===== src/rtl/sha2_pkg.sv =====
// Shared SHA-2 sigma definitions: mode encoding and rotate/shift amount tables
// for the 32-bit (SHA-256) and 64-bit (SHA-512) word sizes.
package sha2_pkg;

  typedef enum logic [1:0] {
    MODE_BSIG0 = 2'd0,
    MODE_BSIG1 = 2'd1,
    MODE_SSIG0 = 2'd2,
    MODE_SSIG1 = 2'd3
  } sigma_mode_e;

  localparam int unsigned NUM_MODES = 4;

  // Per mode: {first rotate, second rotate, third rotate-or-shift}
  localparam int unsigned SHA256_AMT [NUM_MODES][3] = '{
    '{2, 13, 22},
    '{6, 11, 25},
    '{7, 18, 3},
    '{17, 19, 10}
  };

  localparam int unsigned SHA512_AMT [NUM_MODES][3] = '{
    '{28, 34, 39},
    '{14, 18, 41},
    '{1, 8, 7},
    '{19, 61, 6}
  };

  function automatic int unsigned sigma_amt(input int unsigned width,
                                            input logic [1:0] mode,
                                            input logic [1:0] term);
    if (width == 64) sigma_amt = SHA512_AMT[mode][term];
    else             sigma_amt = SHA256_AMT[mode][term];
  endfunction

  // The small sigmas use a logical shift for their third term.
  function automatic logic is_shift_term(input logic [1:0] mode);
    is_shift_term = (mode == MODE_SSIG0) || (mode == MODE_SSIG1);
  endfunction

endpackage


===== src/rtl/sha2_sigma_mix.sv =====
// Combinational SHA-2 sigma function: computes all four variants with
// constant rotates/shifts and selects one by mode.
module sha2_sigma_mix
  import sha2_pkg::*;
#(
  parameter int WIDTH = 32
) (
  input  sigma_mode_e      mode_i,
  input  logic [WIDTH-1:0] word_i,
  output logic [WIDTH-1:0] result_o
);

  logic [WIDTH-1:0] fn_res [NUM_MODES];

  for (genvar gi = 0; gi < NUM_MODES; gi++) begin : g_fn
    localparam logic [1:0] MODE = 2'(gi);
    localparam int unsigned R0 = sigma_amt(WIDTH, MODE, 2'd0);
    localparam int unsigned R1 = sigma_amt(WIDTH, MODE, 2'd1);
    localparam int unsigned R2 = sigma_amt(WIDTH, MODE, 2'd2);

    logic [WIDTH-1:0] t0, t1, t2;
    assign t0 = (word_i >> R0) | (word_i << (WIDTH - R0));
    assign t1 = (word_i >> R1) | (word_i << (WIDTH - R1));

    if (is_shift_term(MODE)) begin : g_shr
      assign t2 = word_i >> R2;
    end else begin : g_rot
      assign t2 = (word_i >> R2) | (word_i << (WIDTH - R2));
    end

    assign fn_res[gi] = t0 ^ t1 ^ t2;
  end

  assign result_o = fn_res[2'(mode_i)];

endmodule


===== src/rtl/sha2_sigma_pipe.sv =====
// Two-stage valid/ready pipeline around the SHA-2 sigma function: stage 1
// captures the operand, stage 2 captures the result; tag travels alongside.
module sha2_sigma_pipe
  import sha2_pkg::*;
#(
  parameter int WIDTH = 32,
  parameter int TAG_W = 4
) (
  input  logic             clk,
  input  logic             rst_n,
  input  logic             flush,
  input  logic             in_valid,
  output logic             in_ready,
  input  logic [1:0]       in_mode,
  input  logic [WIDTH-1:0] in_data,
  input  logic [TAG_W-1:0] in_tag,
  output logic             out_valid,
  input  logic             out_ready,
  output logic [WIDTH-1:0] out_data,
  output logic [TAG_W-1:0] out_tag,
  output logic             busy
);

  if (WIDTH != 32 && WIDTH != 64) begin : g_bad_width
    $error("sha2_sigma_pipe: WIDTH must be 32 or 64");
  end

  logic             s1_valid_q, s1_valid_d;
  logic [WIDTH-1:0] s1_data_q, s1_data_d;
  sigma_mode_e      s1_mode_q, s1_mode_d;
  logic [TAG_W-1:0] s1_tag_q, s1_tag_d;
  logic             s2_valid_q, s2_valid_d;
  logic [WIDTH-1:0] s2_data_q, s2_data_d;
  logic [TAG_W-1:0] s2_tag_q, s2_tag_d;

  logic             advance;
  logic             accept;
  logic [WIDTH-1:0] mix_res;

  // Whole pipe moves as one; a stalled output freezes both stages.
  assign advance  = !s2_valid_q || out_ready;
  assign in_ready = advance && !flush;
  assign accept   = in_valid && in_ready;

  sha2_sigma_mix #(.WIDTH(WIDTH)) u_mix (
    .mode_i   (s1_mode_q),
    .word_i   (s1_data_q),
    .result_o (mix_res)
  );

  always_comb begin
    s1_valid_d = s1_valid_q;
    s1_data_d  = s1_data_q;
    s1_mode_d  = s1_mode_q;
    s1_tag_d   = s1_tag_q;
    s2_valid_d = s2_valid_q;
    s2_data_d  = s2_data_q;
    s2_tag_d   = s2_tag_q;
    if (flush) begin
      s1_valid_d = 1'b0;
      s2_valid_d = 1'b0;
    end else if (advance) begin
      s1_valid_d = accept;
      if (accept) begin
        s1_data_d = in_data;
        s1_mode_d = sigma_mode_e'(in_mode);
        s1_tag_d  = in_tag;
      end
      s2_valid_d = s1_valid_q;
      if (s1_valid_q) begin
        s2_data_d = mix_res;
        s2_tag_d  = s1_tag_q;
      end
    end
  end

  always_ff @(posedge clk or negedge rst_n) begin
    if (!rst_n) begin
      s1_valid_q <= 1'b0;
      s1_data_q  <= '0;
      s1_mode_q  <= MODE_BSIG0;
      s1_tag_q   <= '0;
      s2_valid_q <= 1'b0;
      s2_data_q  <= '0;
      s2_tag_q   <= '0;
    end else begin
      s1_valid_q <= s1_valid_d;
      s1_data_q  <= s1_data_d;
      s1_mode_q  <= s1_mode_d;
      s1_tag_q   <= s1_tag_d;
      s2_valid_q <= s2_valid_d;
      s2_data_q  <= s2_data_d;
      s2_tag_q   <= s2_tag_d;
    end
  end

  assign out_valid = s2_valid_q;
  assign out_data  = s2_data_q;
  assign out_tag   = s2_tag_q;
  assign busy      = s1_valid_q || s2_valid_q;

endmodule


===== config.mk =====
export PLATFORM = asap7
export DESIGN_NAME = sha2_sigma_pipe
export DESIGN_NICKNAME = d
export VERILOG_FILES = /design/src/rtl/sha2_pkg.sv /design/src/rtl/sha2_sigma_mix.sv /design/src/rtl/sha2_sigma_pipe.sv
export SDC_FILE = /design/constraint.sdc
export NUM_CORES = 1
export LEC_CHECK = 0
export BUFFER_PORTS_ARGS = -buffer_cell BUFx2_ASAP7_75t_R
export CAP_MARGIN = 20
export CORE_ASPECT_RATIO = 0.6
export CORE_MARGIN = 1
export CORE_UTILIZATION = 42
export CORNER = TC
export CTS_CLUSTER_DIAMETER = 8
export DETAILED_ROUTE_END_ITERATION = 16
export SYNTH_ARGS = -nofsm -noshare
export SYNTH_HDL_FRONTEND = slang
export SYNTH_SLANG_ARGS = --single-unit

===== constraint.sdc =====
# times in ps, capacitances in fF
create_clock -name clk -period 295 [get_ports clk]
set_input_delay 0 -clock clk [delete_from_list [all_inputs] [get_ports clk]]
set_output_delay 0 -clock clk [all_outputs]
set_load 0.5 [all_outputs]

==> results of run 1 <==
-- final cells by class --
| cell class | instances | area share [%] |
|---|---|---|
| multi-input cells | 461 | 49.0 |
| inverters | 40 | 1.46 |
| well taps | 86 | 2.06 |
| clock inverters | 6 | 0.659 |
| clock buffers | 10 | 0.815 |
| repair buffers | 306 | 19.6 |
| flip-flops and latches | 76 | 23.7 |
| tie cells | 76 | 2.73 |
-- kinds of logic (layout without fill, tap and decap cells) --
family                 Yosys count  in the layout  share of synthesized area [%]
buffers and inverters          101            362                           8.59
other                            1             76                         0.0452
AO/OA/AOI/OAI                  144            144                           16.7
flip-flops                      76             76                           29.8
AND/OR/NAND/NOR                106            106                           9.91
XOR/XNOR                       211            211                           35.0
-- final timing paths --
kind | end | depth (start not counted)
worst max-delay path | s1_data_q[16] | 6
worst min-delay path | out_valid | 5
worst max register to register | s1_data_q[16] | 6
worst min register to register | out_data[20] | 1
max in group asynchronous | s1_mode_q[1] | 6
min in group asynchronous | s1_data_q[31] | 6
-- power by group through the flow --
stage / clock (µW) / sequential, µW / combinational (µW)
after global placement: 0 / 484 / 1070
after global routing: 207 / 481 / 1170
after detailed placement: 0 / 484 / 1070
after CTS: 199 / 475 / 1130
after floorplan: 0 / 448 / 913
final: 195 / 476 / 1130
-- flip-flops by register name (all words and copies together), names as in the netlist --
name	cells
s1_tag_q	4
s1_data_q	32
s1_valid_q	1
out_data	32
out_valid	1
s1_mode_q	2
out_tag	4
-- routing by layer --
metal  wire [µm]  global-route usage (%)
M2          1080                    27.2
M7             0                       0
M3          1160                    19.2
M5            51                    1.85
M6             0                       0
M4           268                    3.23
-- worst max-delay path, delay by kind of cell, from the launching register on --
kind            cells  cell delay, ps
compound gates      1              19
buf+inv             2              50
simple gates        3             107
flops               1              68
-- cell usage after synthesis, drive strengths merged --
cell / number / area (µm²)
NAND2: 25 / 2.19
AO221: 7 / 1.06
TIEHI: 1 / 0.0437
XNOR2: 186 / 29.9
AO32: 4 / 0.467
OAI21: 1 / 0.117
OA211: 10 / 1.17
AO222: 17 / 2.97
AND3: 5 / 0.583
OR2: 1 / 0.0875
BUF: 61 / 6.53
NOR2: 40 / 3.56
XOR2: 25 / 4.01
AOI221: 1 / 0.204
OA21: 8 / 0.816
DFFASRHQN: 76 / 28.8
AND2: 35 / 3.18
AOI21: 24 / 2.80
INV: 40 / 1.78
AO21: 67 / 5.86
AO22: 5 / 0.656
-- per-stage QoR --
stage	total power [µW]	cell area (µm²)	hold WS, ps
CTS	1800	122	0.208
global route	1860	122	2.27
global placement	1550	108	20.2
finish	1800	122	4.14
detailed placement	1560	108	20.6
floorplan	1360	100	-21.2
-- timing repair --
action | CTS | global route
hold buffers | 166 | 0
setup buffers | 0 | 1
setup endpoints to repair | 0 | 3
endpoints found under the hold margin | 65 | 0
==> results.cfg, run 1 <==
[cts]
clk_pin_slew_ps = 25
clockRootBuffer = BUFx4
clk_latency_ps = 68
cts-resized-gates = 0
cts_tree = done
h-tree-depth = 3
cts_buffers = 9
clk_path_buf_depth = 2
cts_sinks = 76

[critical_path]
crit_start = out_valid
worstPathArrival_ps = 335
slowest_delay_ps = 68
required_ps = 346
reg2reg_from = out_valid
crit_path_top_delay_cell = DFFASRHQNx1
r2r_slack_ps = 11
startpoint_type = register
worstPathMaxFanout = 45
cp_cell_sequence = OR2x2 -> AND3x4 -> BUFx10 -> NOR2x1 -> AO21x1 -> BUFx2
criticalPathCategory = register to register
critPathCaptureType = register

[placed_design]
portBuffers = 81
post-place-ws_ps = 25.5
hpwlAfterDp_mm = 1.79
gp_congestion = 0.595
dp.cells = 878

[sta]
tightestPinTransition_ps = 128
period_share_pct = 96.4
tns_ps = 0
setup_viol = 0
drv_slew = 0
fin_skew_ps = 4.66
rsz0062_at_grt = false
maxSlewHeadroom_pct = 60.0
fmax_mhz = 3520
fin_ws_ps = 10.6
min_period_ps = 284
hold_viol_final = 0

[grt]
grt_pass1_vias = 6601
grt_usage_pct = 10.5
grt_pass1_wl_mm = 3.79
grt_max_degree = 46
grt_overflow = 0

[hold_path]
hold_class = primary input to register
min-delay-start = out_ready

[routing]
drtIter0Drc = 151
ant_nets = 0
drc = 0
wl_per_cell_um = 2.41
firstDrtPassIters = 4
routed_wl_mm = 2.55
vias_per_cell = 6.86
vias = 7279

[die]
die_height_um = 13.8
rows = 43
start_util_pct = 42.6
dieArea_um2 = 297
coreArea_um2 = 227
die_w_um = 21.6
ios = 82

[logic_synthesis]
ys_seq_elements = 76
avgSynthCellArea_um2 = 0.151
synth_area_um2 = 96.8
synth_warnings = 1
netlist_instances = 639
synth_sequential_area_ratio_pct = 29.8
synth.distinct_cells = 32

[power]
internal-power_uw = 1170
p_sw_uw = 628
seqPwrFrac_pct = 26.5
ir_worst_vdd_uv = 5400
comb_power_share_pct = 62.7
leakage_uw = 0.0875
power_density_mw_per_mm2 = 14800
clockPowerShare_pct = 10.8
swShare_pct = 34.9

[finish]
layout.cells.non_filler = 1061
final_util_pct = 53.6
layout.nets = 1013
regArea_um2 = 28.8
layout-drive-gt1-share_pct = 62.5
syn2layout_area_growth_pct = 25.7
final_common_cell = BUFx2
multi_input_area_um2 = 59.6
fill_cells = 1093
diodes = 0
layout_common_cells = BUFx2 (248), XNOR2x2 (182), DFFASRHQNx1 (76), TIEHIx1 (76), AO21x1 (67)

[outcome]
status = completed

[run]
maxCapViolCount = 0
Note: power is estimated with default switching activity, not from simulation.
==> inputs of run 2 (changes only) <==
--- a/config.mk
+++ b/config.mk
@@ -5,6 +5,7 @@
 export SDC_FILE = /design/constraint.sdc
 export NUM_CORES = 1
 export LEC_CHECK = 0
+export ABC_AREA = 1
 export BUFFER_PORTS_ARGS = -buffer_cell BUFx2_ASAP7_75t_R
 export CAP_MARGIN = 20
 export CORE_ASPECT_RATIO = 0.6
==> results.cfg, run 2 <==
[routing]
vias = 8708
routed_wl_mm = 2.99
drtIter0Drc = 132
vias_per_cell = 7.10
ant_nets = 0
highest_layer = M5
wl_m3_mm = 1.31
wl_per_cell_um = 2.44
firstDrtPassIters = 3
drc = 0
drt-m2-wl_mm = 1.31
dr_wl_m4_um = 311

[logic_synthesis]
yosys.area.top_type = DFFASRHQNx1
synth_top_area_share_pct = 26.4
ys_seq_elements = 76
synth_warnings = 1
netlist_instances = 848
dominantRegCellSynth = DFFASRHQNx1
synth_area_um2 = 109
synth.distinct_cells = 29
synth_sequential_area_ratio_pct = 26.4
avgSynthCellArea_um2 = 0.129
async_flop_share_pct = 100
synthTopCellsByCount = AOI21x1 (107), NAND2x1 (78), DFFASRHQNx1 (76), AO21x1 (73), INVx1 (71)
synthTopCellsByArea = DFFASRHQNx1 (26%), AOI21x1 (11%), XOR2x2 (9.9%)
synthMostInstantiatedCell = AOI21x1

[power]
ir_worst_vdd_uv = 4020
seqPwrFrac_pct = 23.9
clockPowerShare_pct = 13.4
swShare_pct = 41.5
power_density_mw_per_mm2 = 13000
total_power_uw = 1710
leakage_uw = 0.0942
internal-power_uw = 998
p_sw_uw = 708
comb_power_share_pct = 62.7

[die]
start_util_pct = 43.3
die_w_um = 22.8
ios = 82
dieArea_um2 = 330
coreArea_um2 = 252
rows = 45
die_height_um = 14.5

[sta]
hold_ws_ps = 4.31
period_share_pct = 97.6
hold_viol_final = 0
maxSlewHeadroom_pct = 34.5
tns_ps = 0
drv_slew = 0
tightestPinTransition_ps = 210
rsz0062_at_grt = false
fmax_mhz = 3470
fin_skew_ps = 5.35
setup_viol = 0
min_period_ps = 288

[hold_path]
min-delay-start = flush
hold_class = primary input to register

[critical_path]
critPathBufInv = 1
reg2reg_from = out_valid
slowest_delay_ps = 74
critPathCaptureType = register
crit_path_top_delay_cell = DFFASRHQNx1
criticalPathCategory = register to register
crit_start = out_valid
required_ps = 344
crit_family = simple AND/OR/NAND/NOR gates
startpoint_type = register
worstPathArrival_ps = 337
cp_cell_sequence = NOR2x2 -> NOR2x2 -> NAND2x2 -> BUFx6f -> AND2x2 -> AOI21x1
worst_path_most_repeated_cell = NOR2x2
worstPathMaxFanout = 40

[cts]
clk_path_buf_depth = 2
cts_sinks = 76
clk_pin_slew_ps = 27
clk_latency_ps = 68
h-tree-depth = 3
cts_buffers = 9
clockRootBuffer = BUFx4
cts_tree = done

[placed_design]
dp.cells = 1077
hpwlAfterDp_mm = 2.16
gp_congestion = 0.616
place_area_um2 = 120
portBuffers = 81

[grt]
grt_pass1_wl_mm = 4.38
grt_overflow = 0
grt_usage_pct = 11.0
grt_max_degree = 48
grt_pass1_vias = 7539

[finish]
layout-drive-gt1-share_pct = 44.8
diodes = 0
fill_cells = 1410
layout_common_cells = BUFx2 (214), AOI21x1 (107), NAND2x1 (78)
syn2layout_area_growth_pct = 20.6
stdcell_area_um2 = 132
final_common_cell = BUFx2
layout.cells.non_filler = 1227
regArea_um2 = 28.8
layout.nets = 1175
multi_input_area_um2 = 70.3

[outcome]
status = completed

[run]
maxCapViolCount = 0
-- run 2: cell types whose count changed after synthesis, sizes merged, moves of 10 or more --
cell,change
XOR2,+43
INV,+37
AND3,+30
AOI21,+83
OA21,+43
AO222,-17
OAI21,+61
AND2,-10
NAND2,+54
XNOR2,-121
OA211,-10
-- run 2: cells by family (layout without fill, tap and decap cells) --
logic type / Yosys count / count (layout) / synth area share [%]
AOI/OAI and AO/OA: 295 / 295 / 29.0
buffers and inverters: 147 / 361 / 9.03
and+or+nand+nor: 196 / 196 / 15.9
DFF: 76 / 76 / 26.4
other: 1 / 76 / 0.0401
xor gates and xnor gates: 133 / 133 / 19.6
-- run 2: worst paths after layout --
check / endpoint / slack (ps) / cells past startpoint
min in group asynchronous: s1_data_q[18] / 10 / 6
max in group asynchronous: out_data[25] / 163 / 7
min reg2reg: out_data[31] / 55 / 1
min: out_data[12] / 4 / 6
max reg2reg: out_data[1] / 7 / 6
max: out_data[1] / 7 / 6
-- run 2: per-stage QoR --
step / util [%] / worst slack (ps)
after global placement: 47.6 / 30.9
after detailed placement: 47.6 / 24.2
after global routing: 52.2 / 3.84
after CTS: 52.1 / 23.8
after floorplan: - / 57.9
final: 52.2 / 7.13
-- run 2: worst min-delay path, delay by kind of cell --
family | cells | cell delay, ps
buffers and inverters | 2 | 35
and+or+nand+nor | 4 | 54
-- run 2: power groups by stage --
stage	clock [µW]	sequential [µW]	combinational, µW
after floorplan	0	400	866
after global placement	0	416	1030
after detailed placement	0	416	1040
after CTS	231	408	1070
after global routing	240	412	1110
final	228	407	1070
-- run 2: timing repair --
action,in CTS,in global routing
setup buffers,0,2
endpoints found under the hold margin,120,1
hold buffers,131,1
setup endpoints to repair,0,1
gates resized for setup,0,0
-- run 2: layer usage --
layer / vias to the layer above / track usage (%)
M1: 3226 / -
M2: 4887 / 28.7
M3: 533 / 19.7
M4: 62 / 3.29
M5: 0 / 1.91
M6: 0 / 0
M7: - / 0
-- run 2: cell type report --
class,count,area share [%]
tie cells,76,2.53
well taps,90,2.00
clock inverters,2,0.122
multi-input cells,624,53.5
repair buffers,268,16.0
clock buffers,14,1.33
inverters,77,2.65
flip-flops and latches,76,21.9
==> inputs of run 3 (changes only) <==
--- a/config.mk
+++ b/config.mk
@@ -14,6 +14,9 @@
 export CORNER = TC
 export CTS_CLUSTER_DIAMETER = 8
 export DETAILED_ROUTE_END_ITERATION = 16
+export GPL_TIMING_DRIVEN = 0
 export SYNTH_ARGS = -nofsm -noshare
 export SYNTH_HDL_FRONTEND = slang
+export SYNTH_HIERARCHICAL = 1
+export SYNTH_MINIMUM_KEEP_SIZE = 0
 export SYNTH_SLANG_ARGS = --single-unit
==> results.cfg, run 3 <==
[power]
power_density_mw_per_mm2 = 12900
swShare_pct = 44.4
internal-power_uw = 1130
p_sw_uw = 902
comb_power_share_pct = 67.1
ir_worst_vdd_uv = 3810
leakage_uw = 0.110
clockPowerShare_pct = 12.7
seqPwrFrac_pct = 20.1

[hold_path]
hold_class = primary input to register

[logic_synthesis]
synthTopCellsByCount = NOR2x1 (135), INVx1 (108), XOR2x2 (108), AOI21x1 (104), NAND2x1 (103)
synth_top_area_share_pct = 21.6
synth_warnings = 33
ys_seq_elements = 76
synth_area_um2 = 134
dominantRegCellSynth = DFFASRHQNx1
netlist_instances = 1035
synth.distinct_cells = 30
avgSynthCellArea_um2 = 0.129
async_flop_share_pct = 100
synthMostInstantiatedCell = NOR2x1
synthTopCellsByArea = DFFASRHQNx1 (22%), XOR2x2 (13%), AOI21x1 (9.1%)
yosys.area.top_type = DFFASRHQNx1
synth_sequential_area_ratio_pct = 21.6

[cts]
cts_tree = done
clockRootBuffer = BUFx8
clk_pin_slew_ps = 16
postCtsSetupRepairBufs = 0
cts_sinks = 76
clk_latency_ps = 57
cts_buffers = 9
clk_path_buf_depth = 2
h-tree-depth = 3

[die]
coreArea_um2 = 310
die_height_um = 15.8
die_w_um = 25.0
dieArea_um2 = 396
start_util_pct = 43.1
rows = 50
ios = 82

[placed_design]
gp_congestion = 0.613
hpwlAfterDp_mm = 2.78
portBuffers = 79
dp.cells = 1291

[sta]
setup_viol = 0
tightestPinTransition_ps = 88.1
fmax_mhz = 3520
maxSlewHeadroom_pct = 72.5
hold_viol_final = 0
drv_slew = 0
rsz0062_at_grt = false
fin_skew_ps = 3.27
min_period_ps = 284
period_share_pct = 96.4

[critical_path]
worstPathMaxFanout = 10
criticalPathCategory = register to register
required_ps = 333
worstPathArrival_ps = 323
critPathCaptureType = register
startpoint_type = register

[grt]
grt_usage_pct = 11.2
grt_max_degree = 32
grt_pass1_wl_mm = 5.21
grt_pass1_vias = 8575
grt_overflow = 0

[finish]
diodes = 0
syn2layout_area_growth_pct = 18.2
final_common_cell = BUFx2
final_util_pct = 51.0
layout.cells.non_filler = 1433
layout-drive-gt1-share_pct = 38.6
layout.nets = 1372
layout_common_cells = BUFx2 (227), NOR2x1 (135), XOR2x2 (108)

[routing]
ant_nets = 0
wl_per_cell_um = 2.50
vias_per_cell = 6.85
vias = 9817
drc = 0
drtIter0Drc = 164
firstDrtPassIters = 4
routed_wl_mm = 3.58

[outcome]
status = completed

[run]
maxCapViolCount = 0
==> run 3: cell count changes after synthesis, sizes merged, moves of 6 or more <==
cell,before,now
NAND3,0,36
XOR2,68,123
NOR2,45,136
NOR3,0,38
INV,77,118
AND3,35,3
XNOR2,65,23
OA21,51,3
AO21,73,39
OAI21,62,99
AND2,25,31
BUF,70,92
NAND2,79,103
==> run 3: timing repair <==
action                                 in CTS  in global routing
hold buffers                              127                  0
endpoints found under the hold margin      80                  0
cloned                                      0                  0
gates resized for setup                     1                  8
setup endpoints to repair                   1                  7
==> run 3: power groups by stage <==
stage | registers [µW] | logic [µW] | clock network (µW)
after global routing | 414 | 1420 | 273
after CTS | 409 | 1360 | 263
after global placement | 416 | 1320 | 0
after floorplan | 410 | 1100 | 0
final | 409 | 1360 | 258
after detailed placement | 416 | 1330 | 0
==> run 3: cell families (layout without fill, tap and decap cells) <==
group	after synthesis	count (layout)	share of synthesized area, %
other	1	76	0.0328
and+or+nand+nor	353	353	28.1
xor gates and xnor gates	146	146	17.7
buffers and inverters	210	433	11.6
DFF	76	76	21.6
AOI/OAI and AO/OA	249	249	21.0
==> run 3: final cells by class <==
class | count | area [µm²]
well taps | 100 | 2.92
flip-flops and latches | 76 | 28.8
inverters | 118 | 5.45
multi-input cells | 748 | 89.1
repair buffers | 208 | 15.7
clock buffers | 11 | 1.98
plain buffers | 92 | 10.2
fillers | 1706 | 152
tie cells | 76 | 3.32
clock inverters | 4 | 0.379
==> run 3: through the flow <==
| stage | setup TNS (ps) | power [µW] | hold WS [ps] | setup WS (ps) | instance area [µm²] |
|---|---|---|---|---|---|
| floorplan | 0 | 1510 | -21.2 | 42.3 | 137 |
| global placement | -6.57 | 1730 | 17.8 | -6.57 | 145 |
| detailed placement | -7.06 | 1740 | 15.8 | -7.06 | 146 |
| CTS | 0 | 2030 | 0.000548 | 0.928 | 158 |
| global route | 0 | 2110 | 2.86 | 0.525 | 158 |
| finish | 0 | 2030 | 4.84 | 10.6 | 158 |
==> run 3: final timing paths <==
kind | slack, ps | cells after the start | from | to
worst max-delay path | 11 | 9 | s1_data_q[7] | out_data[5]
worst min-delay path | 5 | 5 | in_data[7] | s1_data_q[7]
worst max register to register | 11 | 9 | s1_data_q[7] | out_data[5]
worst min register to register | 67 | 2 | out_data[18] | out_data[18]
max in group asynchronous | 239 | 5 | rst_n | s1_tag_q[3]
min in group asynchronous | 14 | 5 | rst_n | out_data[0]
==> run 3: critical path, stage by stage, from the launching register on <==
cell and delay, ps:
DFFASRHQNx1 54, INVx1 32, BUFx4f 40, XOR2x2 42, NAND2x1 11, AOI21x1 14, OAI21x1 12, NAND2x1 27
NAND3x1 17, NAND2x1 15
==> run 3: per-layer routing <==
metal | up-vias | track usage, % | routed length [µm]
M7 | - | 0 | 0
M2 | 5427 | 29.2 | 1580
M5 | 0 | 1.53 | 50
M3 | 623 | 19.3 | 1490
M6 | 0 | 0 | 0
M1 | 3705 | - | -
M4 | 62 | 5.10 | 461
